`src/rtl/i2s_tx.sv`:
```
// i2s_tx: serialises 16-bit mono PCM into a Philips I2S frame, same sample on left and right.
// Latency: a sample loaded at a frame boundary starts on sdata one BCLK later (slot 1).
// Backpressure: none; paces the source with sample_req, flags lost samples (overrun) and starved frames (underrun).
module i2s_tx #(
  parameter int CLK_DIV = 4
) (
  input  logic        clk,
  input  logic        reset,
  input  logic [15:0] sample_in,
  input  logic        sample_valid,
  input  logic        clear_flags,
  output logic        sample_req,
  output logic        bclk,
  output logic        lrclk,
  output logic        sdata,
  output logic        overrun,
  output logic        underrun
);

  // A divide-by-one still needs a 1-bit counter to keep the declarations legal.
  localparam int DW = (CLK_DIV > 1) ? $clog2(CLK_DIV) : 1;
  localparam logic [DW-1:0] DIV_MAX = DW'(CLK_DIV - 1);

  logic [DW-1:0] div_cnt;
  logic [4:0]    bit_cnt;
  logic [31:0]   shreg;
  logic [15:0]   hold;
  logic [15:0]   last;
  logic          hold_full;

  logic          div_wrap;
  logic          fall;
  logic          load;
  logic [4:0]    bit_nxt;
  logic [15:0]   s_sel;
  logic          starve;

  // Event decode and choice of the word loaded at a frame boundary.
  always_comb begin
    div_wrap = (div_cnt == DIV_MAX);
    fall     = div_wrap & bclk;
    bit_nxt  = bit_cnt + 5'd1;
    load     = fall & (bit_nxt == 5'd0);
    starve   = 1'b0;
    if (hold_full) begin
      s_sel = hold;
    end else if (sample_valid) begin
      s_sel = sample_in;
    end else begin
      s_sel  = last;
      starve = 1'b1;
    end
  end

  // Bit-clock divider: toggle bclk every CLK_DIV clk cycles.
  always_ff @(posedge clk) begin
    if (reset) begin
      div_cnt <= '0;
      bclk    <= 1'b0;
    end else if (div_wrap) begin
      div_cnt <= '0;
      bclk    <= ~bclk;
    end else begin
      div_cnt <= div_cnt + 1'b1;
    end
  end

  // Serial state: slot counter, word select, shifter and the per-frame request pulse.
  always_ff @(posedge clk) begin
    if (reset) begin
      bit_cnt    <= 5'd31;
      lrclk      <= 1'b1;
      sdata      <= 1'b0;
      shreg      <= '0;
      last       <= '0;
      sample_req <= 1'b0;
    end else begin
      sample_req <= load;
      if (fall) begin
        bit_cnt <= bit_nxt;
        lrclk   <= bit_nxt[4];
        // At the load the outgoing bit is the previous right LSB, which gives the one-BCLK delay.
        sdata   <= shreg[31];
        if (load) begin
          shreg <= {s_sel, s_sel};
          last  <= s_sel;
        end else begin
          shreg <= {shreg[30:0], 1'b0};
        end
      end
    end
  end

  // Holding register and sticky flags; a set event beats clear_flags in the same cycle.
  always_ff @(posedge clk) begin
    if (reset) begin
      hold      <= '0;
      hold_full <= 1'b0;
      overrun   <= 1'b0;
      underrun  <= 1'b0;
    end else begin
      if (load) begin
        // A bypassed sample is consumed directly, so hold only matters when it was full.
        if (hold_full) begin
          hold_full <= sample_valid;
          if (sample_valid) begin
            hold <= sample_in;
          end
        end
      end else if (sample_valid) begin
        hold      <= sample_in;
        hold_full <= 1'b1;
      end

      if (load && starve) begin
        underrun <= 1'b1;
      end else if (clear_flags) begin
        underrun <= 1'b0;
      end

      if (!load && sample_valid && hold_full) begin
        overrun <= 1'b1;
      end else if (clear_flags) begin
        overrun <= 1'b0;
      end
    end
  end

endmodule

```
`config.mk`:
```
export PLATFORM = ihp-sg13g2
export DESIGN_NAME = i2s_tx
export DESIGN_NICKNAME = d
export VERILOG_FILES = /design/src/rtl/i2s_tx.sv
export SDC_FILE = /design/constraint.sdc
export NUM_CORES = 1
export LEC_CHECK = 0
export BUFFER_PORTS_ARGS = -buffer_cell sg13g2_buf_2
export CORE_MARGIN = 30
export CORE_UTILIZATION = 51
export DETAILED_ROUTE_END_ITERATION = 16
export GPL_TIMING_DRIVEN = 0
export PLACE_DENSITY = 0.71
export SYNTH_ARGS = -nofsm -noshare
export SYNTH_HDL_FRONTEND = slang
export SYNTH_SLANG_ARGS = --single-unit
```
`constraint.sdc`:
```
create_clock -name clk -period 2.8 [get_ports clk]
set_input_delay 0.14 -clock clk [delete_from_list [all_inputs] [get_ports clk]]
set_output_delay 0.14 -clock clk [all_outputs]
set_load 0.005 [all_outputs]
```
`ihp-sg13g2_excerpts/config.mk`:
```
# Some lines of ihp-sg13g2/config.mk
# A value set with ?= is a default, which the design's own settings replace.
export DONT_USE_CELLS += \
sg13g2_lgcp_1 \
sg13g2_sighold \
sg13g2_slgcp_1 \
sg13g2_dfrbp_2
export CORE_MARGIN ?= 17.5
export PLACE_DENSITY ?= 0.65
export MIN_ROUTING_LAYER    ?= Metal2
export MAX_ROUTING_LAYER    ?= Metal5
```
`ihp-sg13g2_excerpts/tech.lef`:
```
# Some lines of ihp-sg13g2/lef/sg13g2_tech.lef
LAYER Metal2
  TYPE ROUTING ;
  DIRECTION VERTICAL ;
  PITCH 0.48 ;
  WIDTH 0.20 ;
END Metal2
LAYER Metal3
  TYPE ROUTING ;
  DIRECTION HORIZONTAL ;
  PITCH 0.42 ;
  WIDTH 0.20 ;
END Metal3
LAYER Metal4
  TYPE ROUTING ;
  DIRECTION VERTICAL ;
  PITCH 0.48 ;
  WIDTH 0.20 ;
END Metal4
LAYER Metal5
  TYPE ROUTING ;
  DIRECTION HORIZONTAL ;
  PITCH 0.42 ;
  WIDTH 0.20 ;
END Metal5
# Some lines of ihp-sg13g2/lef/sg13g2_stdcell.lef
SITE CoreSite
  CLASS CORE ;
  SIZE 0.48 BY 3.78 ;
END CoreSite
```
`ihp-sg13g2_excerpts/setRC.tcl`:
```
# Some lines of ihp-sg13g2/setRC.tcl
# kohm/um and pF/um, for estimates until the routed wires are extracted.
set_layer_rc -layer Metal2 -resistance 2.53519E-03 -capacitance 1.69121E-04
set_layer_rc -layer Metal3 -resistance 1.54329E-03 -capacitance 1.82832E-04
set_layer_rc -layer Metal4 -resistance 6.31424E-04 -capacitance 1.66454E-04
set_layer_rc -layer Metal5 -resistance 6.84051E-04 -capacitance 8.57431E-05
set_wire_rc -signal -resistance 2.07259E-03 -capacitance 1.73072E-04
set_wire_rc -clock -resistance 2.48603E-03 -capacitance 1.44812E-04
```
`ihp-sg13g2_excerpts/cells.lib`:
```
/* Excerpt of the cell library that the flow read, with its values unchanged. Cells: for some kinds
   of gate, the type with the most instances after synthesis of run 1. Some cells of the worst setup
   path after synthesis of run 1 are included. Some of that path's arcs have their delay table, with
   only the index points near the path's slews and loads. Everything else is left out. */
/* ihp-sg13g2/lib/sg13g2_stdcell_typ_1p20V_25C.lib */
library (sg13g2_stdcell_typ_1p20V_25C) {
  delay_model : table_lookup;
  capacitive_load_unit (1,pf);
  leakage_power_unit : "1pW";
  time_unit : "1ns";
  voltage_unit : "1V";
  nom_temperature : 25;
  nom_voltage : 1.2;
  operating_conditions (sg13g2_stdcell_typ_1p20V_25C) {
    process : 1;
    temperature : 25;
    voltage : 1.2;
  }
  lu_table_template (TIMING_DELAY_7x7ds1) {
    variable_1 : input_net_transition;
    variable_2 : total_output_net_capacitance;
  }
  cell (sg13g2_a21oi_1) {
    area : 9.072;
    cell_leakage_power : 114.477;
    pin (Y) {
      direction : "output";
      function : "!((A1*A2)+B1)";
    }
    pin (A1) {
      direction : "input";
      capacitance : 0.00301392;
    }
    pin (A2) {
      direction : "input";
      capacitance : 0.00304949;
    }
    pin (B1) {
      direction : "input";
      capacitance : 0.00287829;
    }
  }
  cell (sg13g2_and3_2) {
    area : 12.7008;
    pin (X) {
      direction : "output";
      function : "(A*B*C)";
      timing () {
        related_pin : "B";
        timing_sense : positive_unate;
        timing_type : combinational;
        cell_rise (TIMING_DELAY_7x7ds1) {
          index_1 ("0.0186, 0.0966");
          index_2 ("0.001, 0.0468");
          values ( \
            "0.121094, 0.210044", \
            "0.153584, 0.242931" \
          );
        }
      }
    }
    pin (A) {
      direction : "input";
      capacitance : 0.00255446;
    }
    pin (B) {
      direction : "input";
      capacitance : 0.00252396;
    }
    pin (C) {
      direction : "input";
      capacitance : 0.00252784;
    }
  }
  cell (sg13g2_buf_4) {
    area : 14.5152;
    pin (X) {
      direction : "output";
      function : "A";
      timing () {
        related_pin : "A";
        timing_sense : positive_unate;
        timing_type : combinational;
        cell_fall (TIMING_DELAY_7x7ds1) {
          index_1 ("0.0186, 0.0966");
          index_2 ("0.001, 0.0936, 0.156");
          values ( \
            "0.0624446, 0.126646, 0.162059", \
            "0.0998451, 0.165055, 0.200625" \
          );
        }
      }
    }
    pin (A) {
      direction : "input";
      capacitance : 0.00370215;
    }
  }
  cell (sg13g2_buf_8) {
    area : 23.5872;
    pin (X) {
      direction : "output";
      function : "A";
      timing () {
        related_pin : "A";
        timing_sense : positive_unate;
        timing_type : combinational;
        cell_rise (TIMING_DELAY_7x7ds1) {
          index_1 ("0.0186, 0.0966");
          index_2 ("0.001, 0.1872, 0.312");
          values ( \
            "0.0558704, 0.128711, 0.172578", \
            "0.0936785, 0.167695, 0.211413" \
          );
        }
      }
    }
    pin (A) {
      direction : "input";
      capacitance : 0.00856578;
    }
  }
  cell (sg13g2_dfrbpq_1) {
    area : 48.9888;
    cell_leakage_power : 510.516;
    pin (Q) {
      direction : "output";
      function : "IQ";
      timing () {
        related_pin : "CLK";
        timing_sense : non_unate;
        timing_type : rising_edge;
        cell_rise (TIMING_DELAY_7x7ds1) {
          index_1 ("0.0186, 0.0966");
          index_2 ("0.001, 0.0234");
          values ( \
            "0.156312, 0.221556", \
            "0.193883, 0.259702" \
          );
        }
      }
    }
    pin (CLK) {
      direction : "input";
      capacitance : 0.00276968;
    }
    pin (D) {
      direction : "input";
      capacitance : 0.00141962;
    }
    pin (RESET_B) {
      direction : "input";
      capacitance : 0.00508666;
    }
    ff (IQ,IQN) {
      clear : "RESET_B'";
      clocked_on : "CLK";
      next_state : "D";
    }
  }
  cell (sg13g2_nand2_1) {
    area : 7.2576;
    cell_leakage_power : 81.2456;
    pin (Y) {
      direction : "output";
      function : "!(A*B)";
    }
    pin (A) {
      direction : "input";
      capacitance : 0.00288593;
    }
    pin (B) {
      direction : "input";
      capacitance : 0.00297812;
    }
  }
  cell (sg13g2_nand3_1) {
    area : 9.072;
    pin (Y) {
      direction : "output";
      function : "!(A*B*C)";
      timing () {
        related_pin : "A";
        timing_sense : negative_unate;
        timing_type : combinational;
        cell_rise (TIMING_DELAY_7x7ds1) {
          index_1 ("0.0186, 0.0966");
          index_2 ("0.001, 0.0234, 0.039");
          values ( \
            "0.0256186, 0.0893872, 0.132626", \
            "0.0492942, 0.132368, 0.176997" \
          );
        }
      }
    }
    pin (A) {
      direction : "input";
      capacitance : 0.00287977;
    }
    pin (B) {
      direction : "input";
      capacitance : 0.00300949;
    }
    pin (C) {
      direction : "input";
      capacitance : 0.00297917;
    }
  }
  cell (sg13g2_nand4_1) {
    area : 10.8864;
    pin (Y) {
      direction : "output";
      function : "!(A*B*C*D)";
      timing () {
        related_pin : "D";
        timing_sense : negative_unate;
        timing_type : combinational;
        cell_fall (TIMING_DELAY_7x7ds1) {
          index_1 ("0.0186, 0.0966, 0.174");
          index_2 ("0.001, 0.0234");
          values ( \
            "0.0829563, 0.26089", \
            "0.108794, 0.289985", \
            "0.1265, 0.313436" \
          );
        }
      }
    }
    pin (A) {
      direction : "input";
      capacitance : 0.00287103;
    }
    pin (B) {
      direction : "input";
      capacitance : 0.00301034;
    }
    pin (C) {
      direction : "input";
      capacitance : 0.00302907;
    }
    pin (D) {
      direction : "input";
      capacitance : 0.00299934;
    }
  }
  cell (sg13g2_nor3_1) {
    area : 9.072;
    cell_leakage_power : 95.0841;
    pin (Y) {
      direction : "output";
      function : "!(A+B+C)";
    }
    pin (A) {
      direction : "input";
      capacitance : 0.00301098;
    }
    pin (B) {
      direction : "input";
      capacitance : 0.00302226;
    }
    pin (C) {
      direction : "input";
      capacitance : 0.00289876;
    }
  }
  cell (sg13g2_o21ai_1) {
    area : 9.072;
    cell_leakage_power : 126.64;
    pin (Y) {
      direction : "output";
      function : "!((A1+A2)*B1)";
    }
    pin (A1) {
      direction : "input";
      capacitance : 0.00337155;
    }
    pin (A2) {
      direction : "input";
      capacitance : 0.0033406;
    }
    pin (B1) {
      direction : "input";
      capacitance : 0.00320963;
    }
  }
  cell (sg13g2_or4_1) {
    area : 14.5152;
    pin (X) {
      direction : "output";
      function : "(A+B+C+D)";
      timing () {
        related_pin : "C";
        timing_sense : positive_unate;
        timing_type : combinational;
        cell_fall (TIMING_DELAY_7x7ds1) {
          index_1 ("0.0186, 0.0966");
          index_2 ("0.001, 0.0234, 0.039");
          values ( \
            "0.166238, 0.252877, 0.294672", \
            "0.191865, 0.279143, 0.320768" \
          );
        }
      }
    }
    pin (A) {
      direction : "input";
      capacitance : 0.00258785;
    }
    pin (B) {
      direction : "input";
      capacitance : 0.00249715;
    }
    pin (C) {
      direction : "input";
      capacitance : 0.00246439;
    }
    pin (D) {
      direction : "input";
      capacitance : 0.00238229;
    }
  }
}
```
==> Cells and area after synthesis of run 1, for the excerpt's cell types <==
{ "synth_cells_by_type": {"columns": ["cell", "count", "total_area_um2"], "rows": [
  ["nor3_1", 78, 707.6],
  ["dfrbpq_1", 77, 3772.1],
  ["nand2_1", 57, 413.7],
  ["a21oi_1", 37, 335.7],
  ["o21ai_1", 34, 308.4],
  ["nand3_1", 18, 163.3],
  ["or4_1", 16, 232.2],
  ["buf_4", 6, 87.1],
  ["buf_8", 2, 47.2],
  ["nand4_1", 2, 21.8],
  ["and3_2", 1, 12.7],
  ["types not in the excerpt (15)", 142, 1525.9],
  ["total", 470, 7627.7]
]} }

==> Worst setup path after synthesis of run 1, arc by arc <==
Ideal clock, no wire load.
{ "synth_path_start": {"path_kind": "register to register", "launch_clock_arrival_ns": 0.0000} }
{ "synth_path_arcs": {"columns": ["cell", "arc", "edge_in_out", "input_slew_ns", "fanout", "output_load_pF", "cell_delay_ns"], "rows": [
  ["dfrbpq_1", "CLK -> Q", "rise -> rise", 0.0000, 5, 0.0173, 0.1947],
  ["and3_2", "B -> X", "rise -> rise", 0.0796, 2, 0.0112, 0.1665],
  ["buf_8", "A -> X", "rise -> rise", 0.0503, 10, 0.0298, 0.0826],
  ["nand4_1", "D -> Y", "rise -> fall", 0.0297, 1, 0.0036, 0.1069],
  ["buf_4", "A -> X", "fall -> fall", 0.0864, 7, 0.0193, 0.1078],
  ["buf_4", "A -> X", "fall -> fall", 0.0318, 10, 0.0301, 0.0890],
  ["or4_1", "C -> X", "fall -> fall", 0.0379, 1, 0.0028, 0.1797],
  ["nand3_1", "A -> Y", "fall -> rise", 0.0417, 1, 0.0014, 0.0339]
]} }
{ "synth_path_end": {"t_arrival_ns": 0.9612, "required_time_ns": 2.6800, "path_slack_ns": 1.7188} }

==> out/qor.txt, run 1 <==
crit-path cells - and3_2 -> buf_8 -> buf_1 -> nand4_1 -> buf_4 -> buf_1 -> buf_4 -> buf_1 -> nor2_1 -> nor3_1
Crit Path Class - register to register
Flop pwr share - 0.633
WL/cell - 26.0 microns
Seq/Total Area, Yosys - 0.495
CTS clock-pin slew for the worst setup and hold paths - 0.03 ns
CTS tree - done
hold_ws - 0.0169 ns
clock latency on the worst-skew pair - 0.34 ns
clk_skew - 0.00411 ns
# IOs - 26
Critical Path Max Stage Delay - 0.23 ns
FF+latch count, synth - 77
Routed WL - 16400 microns
Logic pwr share - 0.064
Yosys top cell area share - 0.495
mapped cell area - 0.00763 sq mm
CP max FO - 8
average size of a mapped cell - 16.2 sq um
Synth Instances - 470
largest net degree at the start of global routing - 17
Clock Path Buffers - 2
Crit. End Element - register
grt ovf - 0
post-CTS setup buffers - 0
Clock Power Share - 0.303
Rel. slew slack - 0.900
final worst path period need - 1.74 ns
maximum vdd drop - 0.00491 V
die area - 0.0332 sq mm
Synthesis Warnings - 1
most frequent CP cell - buf_1
initial DRC count - 247
Psw - 0.399 mW
switching share of power - 0.166
finished layout cell area - 0.00909 sq mm
max-slew violations - 0
fraction of layout cells with a size suffix above 1 - 0.103
detailed placer's ending HPWL - 13000 microns
Post-CTS Hold Buffers - 0
IO buf count - 23
die width - 182 microns
Die H - 182 microns
maximum level of the CTS H-tree - 4
Final setup viols - 0
failing checks - fanout limit
Fillers - 793
max-fanout violation count - 1
data required time of the critical path - 3.01 ns
Vias/cell - 6.18
total CTS buffers - 17
Initial Util - 0.517
n_diodes - 0
All-Layer GR Usage - 0.0676
Tapcells - 0
Resize count post-CTS - 0
Pleak - 391 nW
post-synth cell types - 26
area post-placement - 0.00868 sq mm
# DRC - 0
Synth area leader - dfrbpq_1
vias in the first global route - 3961
initial antenna violation count - 0
post-route ant nets - 0
area grow syn2layout - 19.1%
number of max-cap violations - 0
final net count - 648
fin crit share - 0.621
setup TNS - 0 ns
RePlAce Congestion - 0.475
Final Hold Vio Count - 0
clock root cell - buf_4
type of the worst min-delay path - primary input to register
Core Rows - 32
power per cell area - 265 mW/mm^2
Synth area leaders - dfrbpq_1 (49%), nor3_1 (9.3%), mux2_1 (7.6%), nand2_1 (5.4%), a21oi_1 (4.4%)
Sink Count - 77
Pre-Repair DR Iteration Count - 4
slowest cell on the critical path - dfrbpq_1
Vias - 3887
RSZ-0062 raised after global routing - no
Slew @ Worst Pin - 0.252 ns
P_int - 2.01 mW
CP arrival - 1.95 ns
fmax - 0.576 GHz
Setup crit start kind - register
core area - 0.0147 sq mm
status - finished with violations
first-pass GRT wire length - 25700 microns
==> worst max-delay path, delay by kind of cell (launching register included) <==
kind,cells,cell delay (ns)
AND/OR/NAND/NOR,4,0.64
buffers and inverters,6,0.74
flip-flops,1,0.23
==> cells by family after synthesis <==
| logic type | count (synthesis) | synth area share |
|---|---|---|
| flip-flops | 77 | 0.495 |
| buffers and inverters | 66 | 0.0721 |
| AND/OR/NAND/NOR | 217 | 0.261 |
| other | 1 | 0.000951 |
| XOR/XNOR | 4 | 0.00761 |
| multiplexers | 32 | 0.0761 |
| AO/OA/AOI/OAI | 73 | 0.0875 |
==> registers in the layout, indices dropped and copies added (netlist names) <==
signal / count
shreg: 32
hold: 16
last: 16
bit_cnt: 4
div_cnt: 2
bclk: 1
hold_full: 1
lrclk: 1
overrun: 1
sample_req: 1
sdata: 1
underrun: 1
==> final timing paths <==
check               from        end  slack, ns  cells after the start
max           div_cnt[0]  shreg[11]       1.06                     10
max reg2reg   div_cnt[0]  shreg[11]       1.06                     10
min reg2reg      overrun    overrun       0.29                      2
min          clear_flags    overrun       0.02                      4
==> synthesized netlist by cell type <==
master	instances
nor2b_1	1
and4_1	1
nor3_1	78
dfrbpq_1	77
buf_4	6
o21ai_1	34
nand3_1	18
a21oi_1	37
nor2_1	23
xor2_1	1
a21o_1	1
buf_8	2
nand3b_1	1
tiehi	1
inv_1	19
nand2b_1	1
or4_1	16
and3_1	18
buf_1	23
and3_2	1
mux2_1	32
a22oi_1	1
nand4_1	2
nand2_1	57
xnor2_1	3
buf_2	16
==> layer usage <==
metal   routed length, microns  GRT usage  vias to the layer above
Metal5                       0          0                        -
Metal4                    1090    0.00450                        0
Metal3                    6870     0.0990                      169
Metal2                    8390      0.176                     1786
Metal1                       -          -                     1932
==> final cells by class <==
cell class | instances | area [sq um] | area share
plain buffers | 47 | 446 | 0.0491
clock buffers | 17 | 392 | 0.0431
clock inverters | 3 | 16.3 | 0.00180
inverters | 19 | 103 | 0.0114
multi-input cells | 326 | 3300 | 0.363
flip-flops and latches | 77 | 3770 | 0.415
tie cells | 77 | 559 | 0.0615
repair buffers | 63 | 499 | 0.0549
==> per-stage QoR <==
step | setup slack [ns] | std cells | power, mW | utilization
after global routing | 0.972 | 629 | 2.48 | 0.616
after CTS | 1.08 | 629 | 2.42 | 0.616
after detailed placement | 1.10 | 609 | 1.69 | 0.588
after floorplan | 1.72 | 546 | 1.64 | -
after global placement | 1.57 | 569 | 1.67 | 0.569
final | 1.06 | 629 | 2.41 | 0.616
==> cells in the final DEF (no fill, tap or decap), drive strengths merged <==
cell type / synthesis / final
nand2: 57 / 57
a21oi: 37 / 37
xnor2: 3 / 3
xor2: 1 / 1
and4: 1 / 1
or4: 16 / 16
nand3: 18 / 18
nor2: 23 / 23
buf: 47 / 127
inv: 19 / 22
and3: 19 / 19
a22oi: 1 / 1
nand2b: 1 / 1
o21ai: 34 / 34
nand4: 2 / 2
a21o: 1 / 1
mux2: 32 / 32
tiehi: 1 / 77
dfrbpq: 77 / 77
nor2b: 1 / 1
nor3: 78 / 78
nand3b: 1 / 1
==> power by group through the flow <==
stage	combinational [mW]	sequential, mW	clock (mW)
after CTS	0.150	1.52	0.744
after detailed placement	0.150	1.54	0
after global placement	0.136	1.54	0
final	0.154	1.52	0.730
after floorplan	0.102	1.53	0
after global routing	0.169	1.52	0.788
(Power assumes the default switching activity.)
==> inputs of run 2 (changes only) <==
--- a/config.mk
+++ b/config.mk
@@ -5,12 +5,13 @@
 export SDC_FILE = /design/constraint.sdc
 export NUM_CORES = 1
 export LEC_CHECK = 0
+export ABC_AREA = 1
 export BUFFER_PORTS_ARGS = -buffer_cell sg13g2_buf_2
 export CORE_MARGIN = 30
 export CORE_UTILIZATION = 51
 export DETAILED_ROUTE_END_ITERATION = 16
 export GPL_TIMING_DRIVEN = 0
-export PLACE_DENSITY = 0.71
+export PLACE_DENSITY = 0.74
 export SYNTH_ARGS = -nofsm -noshare
 export SYNTH_HDL_FRONTEND = slang
 export SYNTH_SLANG_ARGS = --single-unit
==> constraint.sdc (replaced) <==
create_clock -name clk -period 1.55 [get_ports clk]
set_input_delay 0.0775 -clock clk [delete_from_list [all_inputs] [get_ports clk]]
set_output_delay 0.0775 -clock clk [all_outputs]
set_load 0.005 [all_outputs]
==> run 2 against run 1 <==
The flow still finishes with violations (fanout limit). Synthesized cell count is 1.9% higher. Largest cell class unchanged. Highest routed layer is now Metal5. Clock skew decreased by 0.0019 ns. Total power increased by 78%. Register-to-register slack got worse by 0.98 ns. Setup slack worse by 0.98 ns. Via count fell by 12%. Count of clock-buffer cells in the layout is the same.
==> out/qor.txt, run 2 <==
final net count - 650 (+0.31%)
slowest cell on the critical path - dfrbpq_1
largest net degree at the start of global routing - 17 (unchanged)
Final Hold Vio Count - 0 (unchanged)
Tapcells - 0 (unchanged)
Pre-Repair DR Iteration Count - 4 (unchanged)
FF-to-FF setup slack - 0.09 ns (-0.98 ns)
Pleak - 362 nW (-7.4%)
post-synth cell types - 19 (-27%)
WHS Path Cells - 5 (+1)
Synth area leader - dfrbpq_1
largest reg by FF count - shreg
Reg-to-Reg Start - hold_full
Synthesis Warnings - 1 (unchanged)
RSZ-0062 raised after global routing - no
total CTS buffers - 17 (unchanged)
clock root cell - buf_4
Vias - 3437 (-12%)
max-slew violations - 0 (unchanged)
# IOs - 26 (unchanged)
clk_skew - 0.00221 ns (-0.00190 ns)
Most used DFF post-synth - dfrbpq_1
final core occ - 0.618 (+0.00165)
DR WL Metal4 - 422 microns (-61%)
WL Metal3 - 5840 microns (-15%)
most frequent CP cell - buf_2
worst min-delay path endpoint - hold[10]
Slew @ Worst Pin - 0.268 ns (+0.0161 ns)
core area - 0.0137 sq mm (-6.9%)
hold wc startpoint - sample_in[10]
Metal2 WL - 7280 microns (-13%)
largest registers - shreg x32, hold x16, last x16
maximum vdd drop - 0.00841 V (+71%)
n_diodes - 0 (unchanged)
Die H - 177 microns (-2.7%)
initial DRC count - 188 (-24%)
Synth area leaders - dfrbpq_1 (54%), nand2_1 (14%), a21oi_1 (8.9%), nand3_1 (4.8%), o21ai_1 (4.6%)
Core Rows - 31 (-3.1%)
Fillers - 754 (-4.9%)
Final setup viols - 0 (unchanged)
type of the worst min-delay path - primary input to register
most frequent cells in the layout - nand2_1 (136), dfrbpq_1 (77), tiehi (77)
Setup crit start kind - register
detailed placer's ending HPWL - 10600 microns (-19%)
Seq/Total Area, Yosys - 0.536 (+0.0416)
crit-path cells - buf_2 -> buf_2 -> inv_1 -> buf_2 -> nand3_1 -> buf_2 -> buf_2 -> buf_1 -> nand3_1 -> nand2_1 -> nor2b_1
CP arrival - 1.67 ns (-0.28 ns)
vias in the first global route - 3525 (-11%)
All-Layer GR Usage - 0.0618 (-0.00577)
Critical Path Max Stage Delay - 0.17 ns (-0.06 ns)
status - finished with violations
Rel. slew slack - 0.893 (-0.00643)
maximum level of the CTS H-tree - 4 (unchanged)
Crit. End Element - register
RePlAce Congestion - 0.478 (+0.78%)
CP max FO - 8 (unchanged)
Crit Path Class - register to register
post-route ant nets - 0 (unchanged)
Initial Util - 0.513 (-0.00453)
initial antenna violation count - 0 (unchanged)
register area - 0.00377 sq mm (unchanged)
RR Endpoint - hold[12]
Sink Count - 77 (unchanged)
first-pass GRT wire length - 22200 microns (-14%)
mapped cell area - 0.00704 sq mm (-7.8%)
most frequent cell after synthesis - nand2_1
WL/cell - 21.5 microns (-17%)
max reg flops - 32 (unchanged)
die area - 0.0315 sq mm (-5.2%)
final worst path period need - 1.46 ns (-0.274 ns)
Vias/cell - 5.45 (-12%)
max-fanout violation count - 1 (unchanged)
fmax - 0.683 GHz (+19%)
Synth Instances - 479 (+1.9%)
power per cell area - 504 mW/mm^2 (+90%)
hold_ws - 0.0158 ns (-0.00116 ns)
average size of a mapped cell - 14.7 sq um (-9.5%)
failing checks - fanout limit
fin crit share - 0.944 (+0.324)
# DRC - 0 (unchanged)
Routed WL - 13600 microns (-17%)
FF-to-FF path depth - 11 (+1)
CTS tree - done
area grow syn2layout - 20.5%
FF+latch count, synth - 77 (unchanged)
CTS clock-pin slew for the worst setup and hold paths - 0.03 ns (about the same)
number of max-cap violations - 0 (unchanged)
top cells by count, synth - nand2_1 (136), dfrbpq_1 (77), a21oi_1 (69)
clock latency on the worst-skew pair - 0.33 ns (about the same)
data required time of the critical path - 1.76 ns (-1.25 ns)
leading cell type in the layout, fill and taps excluded - nand2_1
fraction of layout cells with a size suffix above 1 - 0.0887 (-0.0146)
Yosys top cell area share - 0.536 (+0.0416)
multi-input combinational cell area - 0.00285 sq mm (-14%)
Clock Path Buffers - 2 (unchanged)
IO buf count - 23 (unchanged)
die width - 177 microns (-2.7%)
grt ovf - 0 (unchanged)
run 2: cell types whose count changed in the layout (fill, tap and decap cells not counted), moves of 6 or more:
cell	delta
nand2_1	+79
nor3_1	-76
a21oi_1	+32
mux2_1	-32
nand2b_1	+31
nand3_1	+19
and3_1	-18
nor2b_1	+16
or4_1	-16
nor2_1	-14
buf_1	-12
inv_1	+7
buf_2	-6
run 2: how the worst max path moves through the flow:
| stage | start | end | slack (ns) | depth (start not counted) |
|---|---|---|---|---|
| after floorplan | div_cnt[0] | hold[10] | 0.51 | 8 |
| after global placement | div_cnt[0] | hold[9] | 0.26 | 8 |
| final | hold_full | hold[12] | 0.09 | 11 |
| after global routing | hold_full | hold[13] | 0.01 | 11 |
| after CTS | hold_full | hold[14] | 0.06 | 11 |
| after detailed placement | hold_full | hold[12] | -0.15 | 11 |
run 2: area by class of cell:
cell class                 count  area share
sequential                    77       0.445
multi-input combinational    342       0.336
tie                           77      0.0659
timing repair buffer          56      0.0569
clock buffer                  17      0.0462
buffer                        32      0.0304
inverter                      27      0.0175
clock inverter                 3     0.00193
run 2: timing repair:
| action | 4_1_cts | 5_1_grt |
|---|---|---|
| setup endpoints to repair | 23 | 31 |
| hold endpoints to repair | 4 | 0 |
| pin swaps | 0 | 1 |
| hold buffers | 2 | 0 |
| setup buffers | 1 | 1 |
| resized for setup | 2 | 3 |
run 2: cells by family (layout without fill, tap and decap cells):
kind of cell	Yosys count	in the layout	share of synthesized area
and+or+nand+nor	237	237	0.270
DFF	77	77	0.536
other	1	77	0.00103
AOI/OAI and AO/OA	105	105	0.135
buffers and inverters	59	135	0.0578
run 2: stage by stage:
stage / total power, mW / cells / cell area (sq um) / TNS, ns / setup WS, ns
after floorplan: 2.92 / 555 / 7590 / 0 / 0.508
after global placement: 2.98 / 578 / 7800 / 0 / 0.261
after detailed placement: 3.00 / 607 / 8010 / -1.45 / -0.146
after CTS: 4.30 / 630 / 8460 / 0 / 0.0579
after global routing: 4.41 / 631 / 8480 / 0 / 0.0103
final: 4.27 / 631 / 8480 / 0 / 0.0863
run 2: per-layer routing:
layer | part of all wire | global-route usage
Metal2 | 0.54 | 0.164
Metal4 | 0.031 | 0
Metal5 | 0.0014 | 0
Metal3 | 0.43 | 0.0914
run 2: critical path, delay by kind of cell (launching register included):
kind / cells / cell delay (ns)
flops: 1 / 0.17
buf+inv: 7 / 0.88
simple gates: 4 / 0.31
run 2: power by group:
part / internal, mW / switching, mW / total, mW
combinational: 0.0937 / 0.152 / 0.246
clock: 0.783 / 0.509 / 1.29
sequential: 2.72 / 0.0166 / 2.74
==> inputs of run 3 (changes only) <==
--- a/config.mk
+++ b/config.mk
@@ -11,6 +11,7 @@
 export CORE_UTILIZATION = 51
 export DETAILED_ROUTE_END_ITERATION = 16
 export GPL_TIMING_DRIVEN = 0
+export HOLD_SLACK_MARGIN = 0.08
 export PLACE_DENSITY = 0.74
 export SYNTH_ARGS = -nofsm -noshare
 export SYNTH_HDL_FRONTEND = slang
==> run 3 against run 2 <==
The flow still finishes with violations (fanout limit). Wire length up 3.4%. Utilization up 1.9 points. Setup slack better by 0.021 ns. First-iteration DRC count up 19%. Highest routed layer is now Metal4.
==> out/qor.txt, run 3 (synthesized netlist as in run 2, its figures left out) <==
clock root cell - buf_4
max reg flops - 32 (unchanged)
CP arrival - 1.65 ns (-0.02 ns)
crit-path cells - buf_2 -> buf_2 -> inv_1 -> buf_2 -> buf_1 -> buf_2 -> nand3_1 -> nand2_1 -> a21oi_1 -> a21oi_1
post-route ant nets - 0 (unchanged)
CTS tree - done
core area - 0.0137 sq mm (unchanged)
Clock Path Buffers - 2 (unchanged)
Crit. End Element - register
Routed WL - 14000 microns (+3.4%)
maximum level of the CTS H-tree - 4 (unchanged)
final worst path period need - 1.44 ns (-0.0213 ns)
largest net degree at the start of global routing - 17 (unchanged)
Pre-Repair DR Iteration Count - 4 (unchanged)
Final Hold Vio Count - 0 (unchanged)
maximum vdd drop - 0.0108 V (+29%)
largest registers - shreg x32, hold x16, last x16
n_diodes - 0 (unchanged)
power per cell area - 493 mW/mm^2 (-2.2%)
final net count - 666 (+2.5%)
CP max FO - 8 (unchanged)
leading cell type in the layout, fill and taps excluded - nand2_1
# DRC - 0 (unchanged)
largest reg by FF count - shreg
first-pass GRT wire length - 22800 microns (+2.6%)
initial antenna violation count - 0 (unchanged)
Tapcells - 0 (unchanged)
RSZ-0062 raised after global routing - no
IO buf count - 23 (unchanged)
fraction of layout cells with a size suffix above 1 - 0.0881 (-0.000649)
failing checks - fanout limit
Vias - 3569 (+3.8%)
type of the worst min-delay path - primary input to register
Die H - 177 microns (unchanged)
Crit Path Class - register to register
Critical path buffers and inverters - 6 (-1)
Fillers - 729 (-3.3%)
most frequent cells in the layout - nand2_1 (136), dfrbpq_1 (77), tiehi (77)
Sink Count - 77 (unchanged)
initial DRC count - 223 (+19%)
Rel. slew slack - 0.893 (about the same)
Pleak - 353 nW (-2.6%)
Vias/cell - 5.52 (+1.3%)
most frequent CP cell - buf_2
RePlAce Congestion - 0.478 (unchanged)
status - finished with violations
clock latency on the worst-skew pair - 0.33 ns (about the same)
vias in the first global route - 3598 (+2.1%)
max-fanout violation count - 1 (unchanged)
Final setup viols - 0 (unchanged)
fmax - 0.693 GHz (+1.5%)
Critical Path Max Stage Delay - 0.17 ns (about the same)
clk_skew - 0.00238 ns (+0.000167 ns)
grt ovf - 0 (unchanged)
max-slew violations - 0 (unchanged)
data required time of the critical path - 1.76 ns (about the same)
Initial Util - 0.513 (unchanged)
Slew @ Worst Pin - 0.268 ns (+0.000659 ns)
# IOs - 26 (unchanged)
die width - 177 microns (unchanged)
CTS clock-pin slew for the worst setup and hold paths - 0.03 ns (about the same)
fin crit share - 0.931 (-0.0137)
WL/cell - 21.7 microns (+0.85%)
detailed placer's ending HPWL - 10600 microns (unchanged)
Core Rows - 31 (unchanged)
All-Layer GR Usage - 0.0636 (+0.00175)
total CTS buffers - 17 (unchanged)
die area - 0.0315 sq mm (unchanged)
finished layout cell area - 0.00874 sq mm (+3.1%)
slowest cell on the critical path - dfrbpq_1
area post-placement - 0.00801 sq mm (unchanged)
CP top delay family - buffers and inverters
setup TNS - 0 ns (unchanged)
number of max-cap violations - 0 (unchanged)
area grow syn2layout - 24.2%
Setup crit start kind - register
-- run 3: worst paths after layout --
kind,from,to,slack (ns),cells past startpoint
hold / removal,sample_valid,hold[1],0.24,5
hold reg to reg,sdata,sdata,0.29,2
setup / recovery,hold_full,shreg[21],0.11,10
setup reg to reg,hold_full,shreg[21],0.11,10
-- run 3: what timing repair did --
item                                   CTS  global route
resized for setup                        2             4
hold buffers                            18             0
setup buffers                            1             1
pin swaps                                0             1
setup endpoints to repair               23            31
endpoints found under the hold margin   24             0
-- run 3: report_power, final --
| group | internal (mW) | total [mW] | switching (mW) |
|---|---|---|---|
| registers | 2.72 | 2.74 | 0.0167 |
| clock network | 0.783 | 1.30 | 0.517 |
| logic | 0.115 | 0.273 | 0.158 |
-- run 3: layer usage --
| metal | vias up | track usage | wire length (microns) |
|---|---|---|---|
| Metal4 | 0 | 0 | 496 |
| Metal1 | 1864 | - | - |
| Metal2 | 1614 | 0.171 | 7610 |
| Metal5 | - | 0 | 0 |
| Metal3 | 91 | 0.0919 | 5920 |
-- run 3: metrics by stage --
step / util / hold slack (ns) / cells / setup WS [ns] / power (mW)
after floorplan: - / 0.221 / 555 / 0.508 / 2.92
after global placement: 0.568 / 0.278 / 578 / 0.261 / 2.98
after detailed placement: 0.583 / 0.284 / 607 / -0.146 / 3.00
after CTS: 0.635 / 0.207 / 646 / 0.0579 / 4.32
after global routing: 0.637 / 0.248 / 647 / 0.0228 / 4.44
final: 0.637 / 0.235 / 647 / 0.108 / 4.31
-- run 3: cell type report --
| class | instances | area (sq um) | area share |
|---|---|---|---|
| clock inverter | 3 | 16.3 | 0.00187 |
| multi-input combinational | 342 | 2850 | 0.326 |
| inverter | 27 | 149 | 0.0170 |
| timing repair buffer | 72 | 746 | 0.0853 |
| buffer | 32 | 258 | 0.0295 |
| tie | 77 | 559 | 0.0639 |
| sequential | 77 | 3770 | 0.432 |
| clock buffer | 17 | 392 | 0.0448 |
-- run 3: worst register-to-register path: cells and delay by family, from the launching register on --
kind / cells / stage delay, ns
and+or+nand+nor: 2 / 0.22
AOI/OAI and AO/OA: 2 / 0.20
DFF: 1 / 0.17
buffers and inverters: 6 / 0.74
